--- config.mk ---
export PLATFORM = asap7
export DESIGN_NAME = seven_seg_pwm_scanner
export DESIGN_NICKNAME = d
export VERILOG_FILES = /design/src/rtl/seven_seg_pkg.sv /design/src/rtl/seven_seg_hex_decoder.sv /design/src/rtl/seven_seg_pwm_scanner.sv
export SDC_FILE = /design/constraint.sdc
export NUM_CORES = 1
export LEC_CHECK = 0
export BUFFER_PORTS_ARGS = -buffer_cell BUFx2_ASAP7_75t_R
export CORE_UTILIZATION = 30
export CORNER = TC
export CTS_CLUSTER_DIAMETER = 30
export DETAILED_ROUTE_END_ITERATION = 16
export PLACE_DENSITY = 0.46
export SETUP_SLACK_MARGIN = 30.0
export SKIP_CTS_REPAIR_TIMING = 1
export SLEW_MARGIN = 10
export SYNTH_ARGS = -nofsm -noshare
export SYNTH_HDL_FRONTEND = slang
export SYNTH_SLANG_ARGS = --single-unit
--- constraint.sdc ---
# times in ps, capacitances in fF
create_clock -name div_clock -period 420 [get_ports div_clock]
set_input_delay 42 -clock div_clock [delete_from_list [all_inputs] [get_ports div_clock]]
set_output_delay 42 -clock div_clock [all_outputs]
set_load 5 [all_outputs]
--- src/rtl/seven_seg_pkg.sv ---
`default_nettype none
// ============================================================================
// Module      : seven_seg_pkg
// Description : Shared segment constants, hex glyph table and anode patterns.
// Revision    : 1.0 - initial release
// ============================================================================
package seven_seg_pkg;

    localparam int MAX_DIGITS = 32;

    // Segment order is {g,f,e,d,c,b,a}; glyphs are active-high.
    localparam logic [6:0]            SEG_BLANK = 7'h7F;
    localparam logic [MAX_DIGITS-1:0] ANODE_OFF = '1;

    function automatic logic [6:0] hex_glyph(input logic [3:0] nibble);
        logic [6:0] glyph;
        case (nibble)
            4'h0: glyph = 7'h3F;
            4'h1: glyph = 7'h06;
            4'h2: glyph = 7'h5B;
            4'h3: glyph = 7'h4F;
            4'h4: glyph = 7'h66;
            4'h5: glyph = 7'h6D;
            4'h6: glyph = 7'h7D;
            4'h7: glyph = 7'h07;
            4'h8: glyph = 7'h7F;
            4'h9: glyph = 7'h6F;
            4'hA: glyph = 7'h77;
            4'hB: glyph = 7'h7C;
            4'hC: glyph = 7'h39;
            4'hD: glyph = 7'h5E;
            4'hE: glyph = 7'h79;
            default: glyph = 7'h71;
        endcase
        return glyph;
    endfunction

endpackage
`default_nettype wire

--- src/rtl/seven_seg_hex_decoder.sv ---
`default_nettype none
// ============================================================================
// Module      : seven_seg_hex_decoder
// Description : Combinational hex nibble to active-high {g..a} segment decode.
// Revision    : 1.0 - initial release
// ============================================================================
module seven_seg_hex_decoder
    import seven_seg_pkg::*;
(
    input  logic [3:0] i_nibble,
    output logic [6:0] o_seg
);

    assign o_seg = hex_glyph(i_nibble);

endmodule
`default_nettype wire

--- src/rtl/seven_seg_pwm_scanner.sv ---
`default_nettype none
// ============================================================================
// Module      : seven_seg_pwm_scanner
// Description : Multiplexed common-anode seven-segment driver with PWM
//               brightness, blanking, leading-zero suppression and
//               frame-synchronous input snapshots.
// Revision    : 1.0 - initial release
// ============================================================================
module seven_seg_pwm_scanner
    import seven_seg_pkg::*;
#(
    parameter int NUM_DIGITS = 4,
    parameter int SCAN_DIV   = 8,
    parameter int BRIGHT_W   = 3
) (
    input  logic                    div_clock,
    input  logic                    reset_n,
    input  logic                    enable,
    input  logic [4*NUM_DIGITS-1:0] digits,
    input  logic [NUM_DIGITS-1:0]   dp,
    input  logic [NUM_DIGITS-1:0]   blank,
    input  logic                    lz_suppress,
    input  logic [BRIGHT_W-1:0]     bright,
    output logic [NUM_DIGITS-1:0]   anode,
    output logic [6:0]              seg,
    output logic                    dp_n,
    output logic                    frame_start
);

    localparam int PRE_W = (SCAN_DIV > 1) ? $clog2(SCAN_DIV) : 1;
    localparam int IDX_W = (NUM_DIGITS > 1) ? $clog2(NUM_DIGITS) : 1;
    localparam logic [NUM_DIGITS-1:0] c_anode_off = ANODE_OFF[NUM_DIGITS-1:0];

    logic [PRE_W-1:0]        r_pre;
    logic [BRIGHT_W-1:0]     r_sub;
    logic [IDX_W-1:0]        r_idx;
    logic [4*NUM_DIGITS-1:0] r_dig;
    logic [NUM_DIGITS-1:0]   r_dp;
    logic [NUM_DIGITS-1:0]   r_blank;
    logic                    r_lz;
    logic [BRIGHT_W-1:0]     r_bright;
    logic [NUM_DIGITS-1:0]   r_anode;
    logic [6:0]              r_seg;
    logic                    r_dp_n;
    logic                    r_frame_start;

    logic                    w_pre_tc;
    logic                    w_sub_tc;
    logic                    w_idx_tc;
    logic                    w_load;
    logic [4*NUM_DIGITS-1:0] w_dig;
    logic [NUM_DIGITS-1:0]   w_dp;
    logic [NUM_DIGITS-1:0]   w_blank;
    logic                    w_lz;
    logic [BRIGHT_W-1:0]     w_bright;
    logic [NUM_DIGITS-1:0]   w_lz_dark;
    logic [3:0]              w_nibble;
    logic                    w_blank_sel;
    logic                    w_lzd_sel;
    logic                    w_dp_sel;
    logic [NUM_DIGITS-1:0]   w_anode_on;
    logic [6:0]              w_glyph;
    logic                    w_lit;

    assign w_pre_tc = (r_pre == PRE_W'(SCAN_DIV - 1));
    assign w_sub_tc = &r_sub;
    assign w_idx_tc = (r_idx == IDX_W'(NUM_DIGITS - 1));
    assign w_load   = enable && (r_pre == '0) && (r_sub == '0) && (r_idx == '0);

    // Bypass the snapshot on the load cycle so slot 0 of a frame already
    // shows the freshly captured values instead of the previous frame's.
    assign w_dig    = w_load ? digits      : r_dig;
    assign w_dp     = w_load ? dp          : r_dp;
    assign w_blank  = w_load ? blank       : r_blank;
    assign w_lz     = w_load ? lz_suppress : r_lz;
    assign w_bright = w_load ? bright      : r_bright;

    for (genvar i = 0; i < NUM_DIGITS; i++) begin : g_lz
        if (i == 0) begin : g_lsd
            assign w_lz_dark[i] = 1'b0;
        end else begin : g_upper
            assign w_lz_dark[i] = w_lz && (w_dig[4*NUM_DIGITS-1:4*i] == '0);
        end
    end

    always_comb begin
        w_nibble    = 4'h0;
        w_blank_sel = 1'b1;
        w_lzd_sel   = 1'b0;
        w_dp_sel    = 1'b0;
        w_anode_on  = c_anode_off;
        for (int i = 0; i < NUM_DIGITS; i++) begin
            if (r_idx == IDX_W'(i)) begin
                w_nibble      = w_dig[4*i +: 4];
                w_blank_sel   = w_blank[i];
                w_lzd_sel     = w_lz_dark[i];
                w_dp_sel      = w_dp[i];
                w_anode_on[i] = 1'b0;
            end
        end
    end

    seven_seg_hex_decoder u_decoder (
        .i_nibble (w_nibble),
        .o_seg    (w_glyph)
    );

    assign w_lit = enable && !w_blank_sel && !w_lzd_sel && (r_sub <= w_bright);

    always_ff @(posedge div_clock or negedge reset_n) begin
        if (!reset_n) begin
            r_pre         <= '0;
            r_sub         <= '0;
            r_idx         <= '0;
            r_dig         <= '0;
            r_dp          <= '0;
            r_blank       <= '1;
            r_lz          <= 1'b0;
            r_bright      <= '0;
            r_anode       <= c_anode_off;
            r_seg         <= SEG_BLANK;
            r_dp_n        <= 1'b1;
            r_frame_start <= 1'b0;
        end else begin
            r_frame_start <= w_load;
            if (enable) begin
                if (w_pre_tc) begin
                    r_pre <= '0;
                    if (w_sub_tc) begin
                        r_sub <= '0;
                        r_idx <= w_idx_tc ? '0 : r_idx + IDX_W'(1);
                    end else begin
                        r_sub <= r_sub + BRIGHT_W'(1);
                    end
                end else begin
                    r_pre <= r_pre + PRE_W'(1);
                end
            end
            if (w_load) begin
                r_dig    <= digits;
                r_dp     <= dp;
                r_blank  <= blank;
                r_lz     <= lz_suppress;
                r_bright <= bright;
            end
            if (w_lit) begin
                r_anode <= w_anode_on;
                r_seg   <= ~w_glyph;
                r_dp_n  <= ~w_dp_sel;
            end else begin
                r_anode <= c_anode_off;
                r_seg   <= SEG_BLANK;
                r_dp_n  <= 1'b1;
            end
        end
    end

    assign anode       = r_anode;
    assign seg         = r_seg;
    assign dp_n        = r_dp_n;
    assign frame_start = r_frame_start;

endmodule
`default_nettype wire
==> results.md <==
| Parameter | This run |
|---|---|
| Starting Density | 0.306 |
| Post-Place Cells | 424 |
| Count of nets left with antenna violations after detail routing | 0 |
| R2R Path End | seg[6] |
| Synth area leaders | DFFASRHQNx1 49%, OA21x2 5.9%, NAND2x1 5.8% |
| Highest Clock Rate | 2.66 GHz |
| Largest net degree at the start of global routing | 42 |
| Number of design-rule violations left by the first detailed-router iteration | 28 |
| Yosys Warn Count | 1 |
| Static Leakage | 34.7 nW |
| Number of global-route vias before repair | 2389 |
| Core Footprint | 124 um^2 |
| Number of filler instances in the final layout | 620 |
| Critical Path Sink | seg[6] |
| Count of pins over their slew limit | 0 |
| Number of detailed-routing iterations run before antenna repair | 2 |
| Crit. End Element | flop |
| Global route overflow | 0 |
| Aggregate negative setup slack | 0 ps |
| Fraction of synthesized cell area taken by the top area cell type | 0.490 |
| Number of CTS-inserted buffers | 5 |
| Area of the die | 175 um^2 |
| Startpoint of the worst setup timing path | r_pre[0] |
| Startpoint types | flop |
| HP Class | in2reg |
| Number of cell instances on the worst register-to-register path | 8 |
| Headroom to the max-slew limit | 0.331 |
| Seq/Total Area, Yosys | 0.490 |
| Final core area utilization | 0.378 |
| Number of H-tree levels | 2 |
| Most used cells in the layout excluding fill and tap cells | 50 x BUFx2, 49 x DFFASRHQNx1, 49 x TIEHIx1 |
| Detailed-route wire length | 750 um |
| Synth area leader | DFFASRHQNx1 |
| Layout overhead on the synthesized area | 23.3% |
| Dominant register cell in the synthesized netlist | DFFASRHQNx1 |
| Clock tree buffer depth | 2 |
| Die width | 13.2 um |
| Hold slack | 4.05 ps |
| WL per Instance | 1.71 um |
| Post-Synthesis Cells | 256 |
| Maximum fanout encountered on the critical timing path | 16 |
| Y dimension of the die | 13.2 um |
| Critical path class | reg2reg |
| Clock latency of the later-clocked register in the worst-skew pair | 58 ps |
| Number of nets in the finished design | 387 |
| Minimum clock period after layout | 377 ps |
| Port-buffer cells | 43 |
| Post-route clock period utilization | 0.897 |
| Clock tree from TritonCTS | built |
| Clock slew seen by the registers of the worst setup and hold paths | 27 ps |
| N_diodes | 0 |
| Non-filler instance count after layout | 439 |
| Most common cell after layout, fill and taps aside | BUFx2 |
| RSZ-0062 raised after global routing | false |
| Number of sinks on the clock net | 49 |
| Share of post-route cells with drive strength above 1 | 0.378 |
| Cell at the root of the clock tree | BUFx4 |
| Power per cell area | 14300 mW/mm^2 |
| Post-synthesis async set-or-reset flop share | 1.00 |
| Actual transition at the worst max-transition pin | 214 ps |
| Number of unique standard cell types used by synthesis | 34 |
| Worst vdd rail ir drop | 4.30 mV |
| Register-to-register setup slack | 43 ps |
| Drc violations | 0 |
| Startpoint of the lowest-slack register-to-register path | r_pre[0] |
| Seq cells post-synth | 49 |
| Critical path arrival | 431 ps |
| Number of vias after detailed routing | 2596 |
| Average footprint of a synthesized cell | 0.148 um^2 |
| Hold Vio Cnt, Final | 0 |
| Final GP Congestion | 0.510 |
| # rows | 41 |
| Number of setup violations in the final report | 0 |
| Critical path required time | 474 ps |
| Worst-case setup slack after placement | 16.3 ps |
| Wire length of the first global-routing pass | 1180 um |
| Via-to-Cell Ratio | 5.91 |
| Number of primary I/O pins | 44 |
| Synthesized cell area | 37.9 um^2 |
| Run status | complete, no violations |
| Max Cap Viol | 0 |
| Global routing usage summed across all routing layers | 0.0528 |
| Final WS setup | 43.5 ps |
| Final setup skew | 3.36 ps |
| Final HPWL from detailed placement | 569 um |
[layer usage]
layer | part of all wire | GRT usage | vias to the layer above | wire length (um)
M1 | - | - | 1005 | -
M2 | 0.42 | 0.119 | 1468 | 318
M3 | 0.47 | 0.101 | 98 | 355
M4 | 0.068 | 0.0207 | 25 | 51
M5 | 0.035 | 0.0203 | 0 | 26
M6 | 0 | 0 | 0 | 0
M7 | 0 | 0 | - | 0
[report_power, final]
group / leakage [nW] / switching (W) / internal (W)
clock: 1.38 / 0.0000439 / 0.0000475
combinational: 23.8 / 0.000174 / 0.000166
sequential: 9.53 / 0.0000335 / 0.000204
[logic make-up (layout without fill, tap and decap cells)]
group	count (synthesis)	in the layout	synth area share
flops	49	49	0.490
simple gates	94	94	0.231
xor+xnor	8	8	0.0338
buf+inv	42	95	0.0627
compound gates	61	61	0.178
fa+ha+maj	1	1	0.00346
other cells	1	49	0.00115
[critical path: stages (launching register included)]
cell and delay, ps:
DFFASRHQNx1 75, AND4x2 41, NAND3x2 30, BUFx3 41, OR4x1 25, AO32x1 27
AOI21x1 10, OR5x2 76, AO221x1 40
[worst min-delay path by stage]
stage,from,end,slack (ps),cells after the start
6_report,digits[5],r_dig[5],4,2
5_1_grt,digits[5],r_dig[5],0.4,2
4_1_cts,digits[7],r_dig[7],-2,2
3_5_place_dp,r_bright[1],r_bright[1],62,1
3_3_place_gp,r_bright[1],r_bright[1],62,1
2_1_floorplan,reset_n,anode[0],15,0
[layout make-up]
type / instances / area (um^2) / share of cell area
tap: 82 / 2.39 / 0.0511
inverter: 29 / 1.28 / 0.0274
timing repair buffer: 58 / 4.34 / 0.0929
multi-input combinational: 164 / 17.0 / 0.363
tie: 49 / 2.14 / 0.0458
clock buffer: 8 / 1.06 / 0.0228
sequential: 49 / 18.6 / 0.397
[synthesized netlist by cell type, types with 2 or more instances]
master and n:
OA211x2 4, XOR2x2 2, OR2x2 12, AND3x1 5
AOI21x1 6, AND4x1 7, BUFx3 5, NOR2x1 13
OA22x2 2, OR4x1 2, AO21x1 14, DFFASRHQNx1 49
XNOR2x2 6, BUFx2 7, OR5x1 2, AO32x1 2
OA21x2 22, AO221x1 5, OAI21x1 3, INVx1 28
AND2x2 14, NAND2x1 25, OR3x1 10
[flip-flops by register name, summed over array words and instances (netlist names)]
name and flops:
r_dig 16, seg 7, anode 4, r_blank 4
r_dp 4, r_bright 3, r_pre 3, r_sub 3
r_idx 2, dp_n 1, frame_start 1, r_lz 1
[through the flow]
stage          cell area (um^2)  power, W
6_report                   46.8  0.000670
5_1_grt                    46.8  0.000697
4_1_cts                    46.2  0.000672
3_5_place_dp               45.2  0.000582
3_3_place_gp               45.2  0.000582
2_1_floorplan              40.0  0.000538
Power figures use the tool's default switching activity.
